==> src/rtl/bsk_prm_pkg.sv <==
// Shared types and constants for the BskPRM parallel peripheral bus.
package bsk_prm_pkg;

  localparam int BSK_ADDR_W = 2;
  localparam int BSK_DATA_W = 16;

  // Register map of the peripheral on the far side of the bus
  localparam logic [BSK_ADDR_W-1:0] REG_COM_T   = 2'b00;
  localparam logic [BSK_ADDR_W-1:0] REG_COM     = 2'b01;
  localparam logic [BSK_ADDR_W-1:0] REG_COM_IND = 2'b10;
  localparam logic [BSK_ADDR_W-1:0] REG_CTRL    = 2'b11;

  typedef enum logic [1:0] {
    IDLE   = 2'd0,
    SETUP  = 2'd1,
    STROBE = 2'd2,
    HOLD   = 2'd3
  } state_t;

endpackage

==> src/rtl/bsk_prm_bus_master.sv <==
// BskPRM bus initiator: turns single-word valid/ready requests into
// setup / strobe / hold bus cycles and returns a one-clock response pulse.
// Every output is a flop; the pin-level tri-state buffer lives outside.
module bsk_prm_bus_master
  import bsk_prm_pkg::*;
#(
  parameter logic [3:0] CS_CODE  = 4'b0111,
  parameter int         T_SETUP  = 2,
  parameter int         T_STROBE = 4,
  parameter int         T_HOLD   = 2,
  parameter int         CNT_W    = 4
) (
  input  logic                  iClk,
  input  logic                  iRes,
  input  logic                  iReqValid,
  output logic                  oReqReady,
  input  logic                  iReqWr,
  input  logic [BSK_ADDR_W-1:0] iReqA,
  input  logic [BSK_DATA_W-1:0] iReqD,
  output logic                  oRspValid,
  output logic                  oRspWr,
  output logic [BSK_DATA_W-1:0] oRspD,
  output logic [3:0]            oCS,
  output logic [BSK_ADDR_W-1:0] oA,
  output logic                  oRd,
  output logic                  oWr,
  output logic [BSK_DATA_W-1:0] oD,
  output logic                  oDOe,
  input  logic [BSK_DATA_W-1:0] iD
);

  // Counter reload values: a phase of T clocks counts T-1 down to 0
  localparam logic [CNT_W-1:0] LD_SETUP  = CNT_W'(T_SETUP - 1);
  localparam logic [CNT_W-1:0] LD_STROBE = CNT_W'(T_STROBE - 1);
  localparam logic [CNT_W-1:0] LD_HOLD   = CNT_W'(T_HOLD - 1);

  state_t                  state;
  logic [CNT_W-1:0]        cnt;
  logic                    wr_q;   // type of the cycle in flight
  logic [BSK_DATA_W-1:0]   rd_q;   // bus data captured at the end of the strobe

  // Cycle sequencer: phase FSM, phase counter and all registered outputs
  always_ff @(posedge iClk or negedge iRes) begin
    if (!iRes) begin
      state     <= IDLE;
      cnt       <= '0;
      wr_q      <= 1'b0;
      rd_q      <= '0;
      oReqReady <= 1'b0;
      oRspValid <= 1'b0;
      oRspWr    <= 1'b0;
      oRspD     <= '0;
      oCS       <= ~CS_CODE;
      oA        <= '0;
      oRd       <= 1'b1;
      oWr       <= 1'b1;
      oD        <= '0;
      oDOe      <= 1'b0;
    end else begin
      oRspValid <= 1'b0;
      case (state)
        IDLE: begin
          // Ready is a flop, so the handshake uses its registered value
          if (oReqReady && iReqValid) begin
            wr_q      <= iReqWr;
            oA        <= iReqA;
            oCS       <= CS_CODE;
            oReqReady <= 1'b0;
            cnt       <= LD_SETUP;
            state     <= SETUP;
            if (iReqWr) begin
              oD   <= iReqD;
              oDOe <= 1'b1;
            end
          end else begin
            oReqReady <= 1'b1;
          end
        end
        SETUP: begin
          if (cnt == '0) begin
            oRd   <= wr_q;
            oWr   <= ~wr_q;
            cnt   <= LD_STROBE;
            state <= STROBE;
          end else begin
            cnt <= cnt - 1'b1;
          end
        end
        STROBE: begin
          if (cnt == '0) begin
            // Read data is valid on the bus while the strobe is still low
            if (!wr_q) rd_q <= iD;
            oRd   <= 1'b1;
            oWr   <= 1'b1;
            cnt   <= LD_HOLD;
            state <= HOLD;
          end else begin
            cnt <= cnt - 1'b1;
          end
        end
        HOLD: begin
          if (cnt == '0) begin
            oCS       <= ~CS_CODE;
            oDOe      <= 1'b0;
            oRspValid <= 1'b1;
            oRspWr    <= wr_q;
            oReqReady <= 1'b1;
            if (!wr_q) oRspD <= rd_q;
            state     <= IDLE;
          end else begin
            cnt <= cnt - 1'b1;
          end
        end
        default: state <= IDLE;
      endcase
    end
  end

endmodule

==> config.mk <==
export PLATFORM = ihp-sg13g2
export DESIGN_NAME = bsk_prm_bus_master
export DESIGN_NICKNAME = d
export VERILOG_FILES = /design/src/rtl/bsk_prm_pkg.sv /design/src/rtl/bsk_prm_bus_master.sv
export SDC_FILE = /design/constraint.sdc
export NUM_CORES = 1
export LEC_CHECK = 0
export ABC_AREA = 1
export ABC_CLOCK_PERIOD_IN_PS = 900
export BUFFER_PORTS_ARGS = -buffer_cell sg13g2_buf_2
export CORE_ASPECT_RATIO = 1.4
export CORE_UTILIZATION = 23
export CTS_BUF_LIST = sg13g2_buf_16
export CTS_CLUSTER_SIZE = 7
export DETAILED_ROUTE_END_ITERATION = 6
export PLACE_DENSITY = 0.51
export SLEW_MARGIN = 15
export SYNTH_ARGS = -nofsm -noshare
export SYNTH_HDL_FRONTEND = slang
export SYNTH_SLANG_ARGS = --single-unit
==> constraint.sdc <==
create_clock -name iClk -period 0.9 [get_ports iClk]
set_input_delay 0 -clock iClk [delete_from_list [all_inputs] [get_ports iClk]]
set_output_delay 0 -clock iClk [all_outputs]
set_load 0.02 [all_outputs]
==> metrics.txt, run 1 <==
Starting DRT DRC Count=a little over 80; vias per inst=4.91; top cells by count, synth=dfrbpq_1 (65), nand2_1 (52), o21ai_1 (38), inv_1 (27), mux2_1 (18); Worst VDD drop=21600 uV; Final Hold Viols=0; Synth Warn #=1; Metal3 wire len=approximately 3.6 mm; clk buf depth=2; top sig layer=Metal4; Die Width=between 150 and 200 um; Yosys top cell area share=67.1%; post-synthesis sequential area ratio=67.1%; Fin Setup TNS=-1.70 ns; clk slew on worst S/H paths=~0.02 ns; Final Skew=0.00346 ns; CTS root buf=buf_16; fraction of layout instances using a drive strength above 1=36.9%; die area=32000 um^2; n_diodes=0; # Max-Cap Violations=0; Arr. time, crit path=1.06 ns; Final HPWL DP=7.54 mm; largest area contributor in the netlist=dfrbpq_1; nets@finish=450; Mean Syn Cell Area=around 20 um^2; starting density of the core=23.6%; max-fanout violation count=1; Worst EP required=around 0.98 ns; GRT Total Usage=4.38%; vias post-DR=about 2100; Slew Viols, Final=0; Hold WS=0.0320 ns; Cells after Synth=235; hold crit path type=in2async; first-pass GRT wire length=15.3 mm; top_reg_cell synth=dfrbpq_1; Synth Register Bits=65; reg2reg setup slack=-0.08 ns; Die H=205 um; period utilization=108%; f_max=roughly 1000 MHz; Slew @ Worst Pin=0.215 ns; Power Density=about 1800 nW/um^2; ANT nets after route=0; latest clock arrival within the worst-skew pair=0.21 ns; final setup fails=32; max_slew headroom=91.4%; unrepaired setup endpoints after global routing=true; min cycle time layout=~1 ns; PnR worst setup slack=-0.0762 ns; most common cell in the synthesized netlist=dfrbpq_1; ranking of synthesized cells by area=dfrbpq_1 (67%), nand2_1 (8.0%), o21ai_1 (7.3%); # placed instances=353; Post-Syn Nets=roughly 270; Non-Filler Instances=425; initial antenna violation count=0; Post-Synthesis Cell Area=4740 um^2; vias in the first global route=2221; CTS tree=built; core area=20100 um^2; Synth-to-Final Area Change=60.6%; register area=3190 um^2; Site Rows=44; Top Ports=82; Filler Cells Inserted=1254; H-tree depth=4; critical path class=reg2reg; Post-route DRC=0; Buffers on Ports=81; area of the multi-input gates=between 1000 and 1500 um^2; Tap Cells=0; CP max FO=8; TritonRoute pass-1 iters=4; failing checks=fanout limit, setup timing; drt wl/cell=23.8 um; type of origin of the critical path=flip-flop; final WL=~10 mm; Worst setup EP type=flip-flop; outcome=finished, violations left; Pleak=850 nW; Synth cell types=18; WL Metal2=6.53 mm; routability cong.=between 0.4 and 0.5; CTS Sinks=65; DR WL Metal4=23 um; total gr overflow=0; Num CTS Buffers=17; largest net degree at the start of global routing=17
power breakdown:
group | total, W | switching [W] | internal (W)
Clock | 0.00384 | 0.00107 | 0.00277
Sequential | 0.00621 | 0.000394 | 0.00581
Combinational | 0.00350 | 0.00182 | 0.00167
Total | 0.0135 | 0.00329 | 0.0103
flip-flops by register name, indices dropped and copies added, names as in the netlist, 2 cells and up:
name,count
cnt,4
oA,2
oCS,2
oD,16
oRspD,16
rd_q,16
state,2
metrics by stage:
step | setup slack, ns | area (um^2) | util (%) | power (W)
after floorplan | -0.0604 | 4820 | - | 0.00799
after global placement | -0.0442 | 5850 | 29.1 | 0.00934
after detailed placement | -0.0731 | 5850 | 29.1 | 0.00938
after CTS | -0.0777 | 7380 | 36.7 | 0.0135
after global routing | -0.118 | 7620 | 37.9 | 0.0142
final | -0.0762 | 7620 | 37.9 | 0.0135
critical path, stage by stage, from the launching register on:
cell	delay (ns)
dfrbpq_1	0.18
nor2_2	0.07
nand3_1	0.15
nor3_2	0.15
buf_8	0.13
buf_2	0.09
nand2_1	0.05
o21ai_1	0.04
logic make-up (layout without fill, tap and decap cells):
group	after synthesis	after routing	synth area share, %
buffers and inverters	37	227	5.43
muxes	18	18	6.89
AOI/OAI and AO/OA	46	46	9.03
DFF	65	65	67.1
xor gates and xnor gates	1	1	0.306
and+or+nand+nor	68	68	11.2
layout by cell type, fill, tap and decap left out:
cell and n:
inv_2 2, buf_4 3, o21ai_1 38, buf_2 87, dfrbpq_2 4, nor2_2 5
nor3_2 1, mux2_1 18, inv_1 40, buf_16 21, xnor2_1 1, nor2b_1 1
nand2_2 23, nor2b_2 1, a21o_1 3, a21oi_1 5, buf_8 10, nand3_1 3
dfrbpq_1 61, nand2_1 30, buf_1 29, nor2_1 3, nand2b_1 1, dlygate4sd3_1 35
metal layers:
metal   vias to the layer above  GRT usage, %
Metal2                      889          12.4
Metal3                        8          5.79
Metal5                        -             0
Metal1                     1188             -
Metal4                        0             0
timing repair:
item / CTS / global route
setup buffers: 3 / 4
resized for setup: 12 / 32
endpoints found under the hold margin: 35 / 0
pin swaps: 4 / 12
hold buffers: 35 / 0
setup endpoints to repair: 36 / 59
path summary, 6_finish.rpt:
check	from	to	cells after the start
max	cnt[1]	rd_q[13]	7
min	iRes	oRspD[13]	1
max reg2reg	cnt[1]	rd_q[13]	7
min reg2reg	oRspD[15]	oRspD[15]	2
max in group asynchronous	iRes	rd_q[10]	3
min in group iClk	iReqValid	wr_q	6
final cells by class:
type	instances	area share (%)
Inverter	27	1.98
Sequential cell	65	41.9
Timing Repair Buffer	168	26.7
Clock buffer	17	10.1
Multi-Input combinational cell	133	18.2
Clock inverter	15	1.07
(Power assumes the default switching activity.)
==> run 2, diff against run 1 <==
--- a/config.mk
+++ b/config.mk
@@ -13,8 +13,9 @@
 export CTS_BUF_LIST = sg13g2_buf_16
 export CTS_CLUSTER_SIZE = 7
 export DETAILED_ROUTE_END_ITERATION = 6
-export PLACE_DENSITY = 0.51
+export PLACE_DENSITY = 0.45
 export SLEW_MARGIN = 15
 export SYNTH_ARGS = -nofsm -noshare
 export SYNTH_HDL_FRONTEND = slang
 export SYNTH_SLANG_ARGS = --single-unit
+export TNS_END_PERCENT = 1
==> run 2 against run 1 <==
  * The flow still finishes with violations (fanout limit, setup timing)
  * Worst hold slack improved by 0.045 ns
  * Die area unchanged
  * Final cell count increased by 0.24%
  * Clock power about the same
  * Critical endpoint unchanged
  * Largest power group unchanged
  * Highest routed layer unchanged
==> metrics.txt, run 2 (synthesis gave the netlist of run 1 again) <==
Arr. time, crit path=approximately 1.1 ns; ANT nets after route=0; clk slew on worst S/H paths=roughly 0.02 ns; core area=20100 um^2; # Max-Cap Violations=0; unrepaired setup endpoints after global routing=true; CP max FO=8; hold crit path type=in2reg; commonest non-fill, non-tap cell in the layout=buf_2; die area=32000 um^2; Tap Cells=0; Non-Filler Instances=between 400 and 500; Starting DRT DRC Count=53; FF-to-FF path depth=7; initial antenna violation count=0; PnR worst setup slack=-0.0943 ns; largest net degree at the start of global routing=17; f_max=between 1000 and 1500 MHz; Metal3 usage in global routing=7.22%; Slew @ Worst Pin=0.235 ns; Hold Crit Depth=4; outcome=finished, violations left; Die H=205 um; Synth-to-Final Area Change=58.2%; Die Width=156 um; total gr overflow=0; vias in the first global route=2352; Final Hold Viols=0; failing checks=fanout limit, setup timing; vias post-DR=2123; type of origin of the critical path=flip-flop; routability cong.=0.492; period utilization=110%; Worst VDD drop=between 10000 and 15000 uV; Filler Cells Inserted=roughly 1300; final setup fails=33; Site Rows=44; Final HPWL DP=7.58 mm; Power Density=~1800 nW/um^2; Hold WS=0.0766 ns; Pleak=847 nW; CTS Sinks=65; Largest regs=oD x16, oRspD x16, rd_q x16; gr busiest metal=Metal2; # placed instances=between 300 and 400; critical path class=reg2reg; Post-route DRC=0; latest clock arrival within the worst-skew pair=0.22 ns; fraction of layout instances using a drive strength above 1=33.6%; clk buf depth=2; first-pass GRT wire length=15.8 mm; most frequent cells in the layout=buf_2 (86), dfrbpq_1 (62), nand2_1 (43); Reg-to-Reg End=rd_q[13]; TritonRoute pass-1 iters=4; vias per inst=4.98; nets@finish=451; Final Skew=0.0129 ns; GRT Total Usage=4.55%; max-fanout violation count=1; Metal4 GRT Util=0%; Hold EP=oDOe; Buffers on Ports=a little over 80; n_diodes=0; CTS tree=built; Worst EP required=just under 1 ns; reg2reg setup slack=-0.09 ns; CTS root buf=buf_16; Worst setup EP type=flip-flop; final WL=10.2 mm; drt wl/cell=24.0 um; min cycle time layout=between 0.9 and 1 ns; Num CTS Buffers=17; worst r2r src=cnt[0]; starting density of the core=23.6%; Layout Utilization=a little under two fifths; H-tree depth=4; Top Ports=82; Fin Setup TNS=-1.67 ns; Slew Viols, Final=0; max_slew headroom=between 90% and 100%; Metal2 GRT Util=11.4%; HP Start=iReqWr
run 2: changes by cell type in the layout (fill, tap and decap cells not counted), sizes merged:
cell,previous run,this run
buf,150,152
dlygate4sd3,35,34
run 2: repair_timing:
| action | 4_1_cts | 5_1_grt |
|---|---|---|
| setup endpoints to repair | 58 | 62 |
| hold endpoints to repair | 34 | 0 |
| gates cloned | 0 | 0 |
| pin swaps | 1 | 5 |
| gates resized for setup | 11 | 18 |
| hold buffers | 34 | 0 |
| setup buffers | 3 | 2 |
run 2: final cells by class:
| class | instances | area, um^2 | area share (%) |
|---|---|---|---|
| clock buffer | 17 | 771 | 10.3 |
| clock inverter | 15 | 81.6 | 1.09 |
| inverter | 27 | 147 | 1.96 |
| multi-input combinational | 133 | 1360 | 18.1 |
| sequential | 65 | 3190 | 42.5 |
| timing repair buffer | 169 | 1960 | 26.1 |
run 2: how the worst max path moves through the flow:
stage	from	to	slack, ns	cells past startpoint
3_3_place_gp	state[1]	rd_q[0]	-0.06	7
4_1_cts	cnt[0]	rd_q[13]	-0.09	7
3_5_place_dp	cnt[0]	oRspD[5]	-0.09	6
2_1_floorplan	cnt[0]	oRspD[0]	-0.07	6
5_1_grt	cnt[0]	rd_q[12]	-0.18	7
6_report	cnt[0]	rd_q[13]	-0.09	7
run 2: power breakdown:
group / switching (W) / internal, W / total, W
clock: 0.00108 / 0.00277 / 0.00385
combinational: 0.00178 / 0.00162 / 0.00340
sequential: 0.000393 / 0.00581 / 0.00620
run 2: critical path: stages, from the launching register on:
cell and delay, ns:
dfrbpq_2 0.18, nor2_2 0.05, nand3_1 0.15, nor3_2 0.17
buf_8 0.13, buf_8 0.09, nand2_1 0.05, o21ai_1 0.04
run 2: metrics by stage:
stage | total power, W | cell area (um^2) | setup slack, ns
4_1_cts | 0.0135 | 7410 | -0.0893
6_report | 0.0135 | 7500 | -0.0943
2_1_floorplan | 0.00794 | 4750 | -0.0730
3_5_place_dp | 0.00941 | 5900 | -0.0906
3_3_place_gp | 0.00939 | 5900 | -0.0604
5_1_grt | 0.0141 | 7500 | -0.184
run 2: routing by layer:
| layer | vias up | wire [um] |
|---|---|---|
| Metal5 | - | 0 |
| Metal4 | 0 | 21 |
| Metal3 | 4 | 4240 |
| Metal2 | 929 | 5970 |
| Metal1 | 1190 | - |
==> run 3, diff against run 2 <==
--- a/config.mk
+++ b/config.mk
@@ -6,14 +6,16 @@
 export NUM_CORES = 1
 export LEC_CHECK = 0
 export ABC_AREA = 1
-export ABC_CLOCK_PERIOD_IN_PS = 900
+export ABC_CLOCK_PERIOD_IN_PS = 970
 export BUFFER_PORTS_ARGS = -buffer_cell sg13g2_buf_2
+export CELL_PAD_IN_SITES_DETAIL_PLACEMENT = 0
+export CELL_PAD_IN_SITES_GLOBAL_PLACEMENT = 1
 export CORE_ASPECT_RATIO = 1.4
 export CORE_UTILIZATION = 23
 export CTS_BUF_LIST = sg13g2_buf_16
 export CTS_CLUSTER_SIZE = 7
 export DETAILED_ROUTE_END_ITERATION = 6
-export PLACE_DENSITY = 0.45
+export PLACE_DENSITY = 0.51
 export SLEW_MARGIN = 15
 export SYNTH_ARGS = -nofsm -noshare
 export SYNTH_HDL_FRONTEND = slang
==> constraint.sdc (replaced) <==
create_clock -name iClk -period 0.97 [get_ports iClk]
set_input_delay 0 -clock iClk [delete_from_list [all_inputs] [get_ports iClk]]
set_output_delay 0 -clock iClk [all_outputs]
set_load 0.02 [all_outputs]
==> run 3 against run 2 <==
  * The flow still finishes with violations (fanout limit, setup timing)
  * Clock skew fell by 0.0051 ns
  * Worst hold slack got worse by 0.047 ns
  * Via count fell by 4.1%
  * Flip-flop and latch count unchanged
  * Critical path depth is 1 lower
  * Non-clock buffer count is 9 lower
  * Critical path type unchanged
  * Highest routed layer unchanged
==> metrics.txt, run 3 (synthesis gave the netlist of run 1 again) <==
outcome=finished, violations left; failing checks=fanout limit, setup timing; latest clock arrival within the worst-skew pair=around 0.21 ns; total gr overflow=0; vias in the first global route=2363; n_diodes=0; Num CTS Buffers=17; drt wl/cell=23.3 um; H-tree depth=4; register area=about 3200 um^2; Worst EP required=approximately 1.1 ns; Pleak=861 nW; most frequent cells in the layout=buf_2 (93), dfrbpq_1 (64), nand2_1 (49); Die Width=between 150 and 200 um; CP Buf/Inv Count=1; die area=32000 um^2; CP max stage cell=dfrbpq_1; final instance area=slightly above 7000 um^2; Placement Cell Area=between 5000 and 6000 um^2; CTS root buf=buf_16; nets@finish=442; CP cell instances=nor2_2 -> nand3_1 -> nor2_2 -> nand2_2 -> buf_4 -> o21ai_1; Filler Cells Inserted=between 1000 and 1500; Top Ports=82; sw frac=24.0%; final WL=between 9 and 10 mm; share of power burned in the clock network=29.0%; Worst setup EP type=flip-flop; core area=a little over 20000 um^2; starting density of the core=23.6%; Fin Setup TNS=-0.0883 ns; Power Density=1680 nW/um^2; Internal=0.00930 W; Die H=205 um; CP max FO=8; GRT Total Usage=4.38%; Hold WS=0.0298 ns; max_slew headroom=93.7%; Slew Viols, Final=0; min cycle time layout=0.989 ns; Site Rows=44; Worst VDD drop=about 15000 uV; Buffers on Ports=just over 80; ANT nets after route=0; max-fanout violation count=1; Gate power share=24.1%; unrepaired setup endpoints after global routing=true; Final Hold Viols=0; vias post-DR=just over 2000; CTS tree=built; clk slew on worst S/H paths=approximately 0.02 ns; Final HPWL DP=7.48 mm; Final Skew=0.00781 ns; type of origin of the critical path=flip-flop; # Max-Cap Violations=0; Post-route DRC=0; Top delay family on crit path=simple AND/OR/NAND/NOR gates; f_max=just over 1000 MHz; Largest regs=oD x16, oRspD x16, rd_q x16; Tap Cells=0; Switch Pwr=0.00294 W; Synth-to-Final Area Change=53.2%; PnR worst setup slack=-0.0186 ns; Arr. time, crit path=approximately 1.1 ns; fraction of layout instances using a drive strength above 1=31.4%; TritonRoute pass-1 iters=4; delay of the slowest critical-path stage=0.18 ns; hold crit path type=in2async; Slew @ Worst Pin=0.159 ns; total power=around 0.012 W; largest net degree at the start of global routing=17; critical path class=reg2reg; clk buf depth=2; final setup fails=11; most used cell, CP=nor2_2; initial antenna violation count=0; first-pass GRT wire length=approximately 15 mm; CTS Sinks=65; period utilization=102%; vias per inst=4.88; commonest non-fill, non-tap cell in the layout=buf_2; area of the multi-input gates=around 1300 um^2; Reg power frac=46.9%; routability cong.=about 0.51; Starting DRT DRC Count=53
run 3: cell count changes in the layout (fill, tap and decap cells not counted), moves of 4 or more:
cell,change
buf_2,+7
nand2_2,-6
buf_8,-4
buf_1,-10
nand2_1,+6
run 3: cell type report:
type	count	share of cell area, %
sequential	65	43.9
timing repair buffer	160	24.3
multi-input combinational	133	18.1
clock buffer	17	10.6
inverter	27	2.05
clock inverter	15	1.12
run 3: layer usage:
metal | global-route usage, % | up-vias | wire length [um]
Metal4 | 0 | 0 | 2
Metal5 | 0 | - | 0
Metal2 | 11.0 | 867 | 5650
Metal3 | 6.95 | 2 | 4070
Metal1 | - | 1168 | -
run 3: power groups by stage:
stage | Clock, W | Combinational, W | Sequential, W
after detailed placement | 0 | 0.00288 | 0.00578
after global placement | 0 | 0.00288 | 0.00577
after global routing | 0.00373 | 0.00327 | 0.00584
after CTS | 0.00362 | 0.00300 | 0.00576
final | 0.00355 | 0.00294 | 0.00574
after floorplan | 0 | 0.00124 | 0.00613
run 3: final timing paths:
check | cells after the start | endpoint | slack [ns] | startpoint
worst min register to register | 2 | cnt[3] | 0.28 | cnt[3]
worst min-delay path | 1 | oRspD[13] | 0.03 | iRes
worst max-delay path | 6 | oRspD[0] | -0.02 | cnt[0]
worst max register to register | 6 | oRspD[0] | -0.02 | cnt[0]
max in group asynchronous | 3 | oD[10] | 0.53 | iRes
min in group iClk | 5 | wr_q | 0.11 | iReqValid
run 3: what timing repair did:
action | CTS | global route
pin swaps | 3 | 5
setup endpoints to repair | 42 | 52
gates resized for setup | 6 | 5
hold buffers | 35 | 0
setup buffers | 2 | 0
hold endpoints to repair | 35 | 0
run 3: metrics by stage:
stage / util (%) / worst slack, ns / std cells
after CTS: 36.0 / -0.0287 / 417
final: 36.1 / -0.0186 / 417
after global placement: 28.8 / -0.0336 / 348
after global routing: 36.1 / -0.116 / 417
after floorplan: - / -0.00304 / 235
after detailed placement: 28.8 / -0.0393 / 348
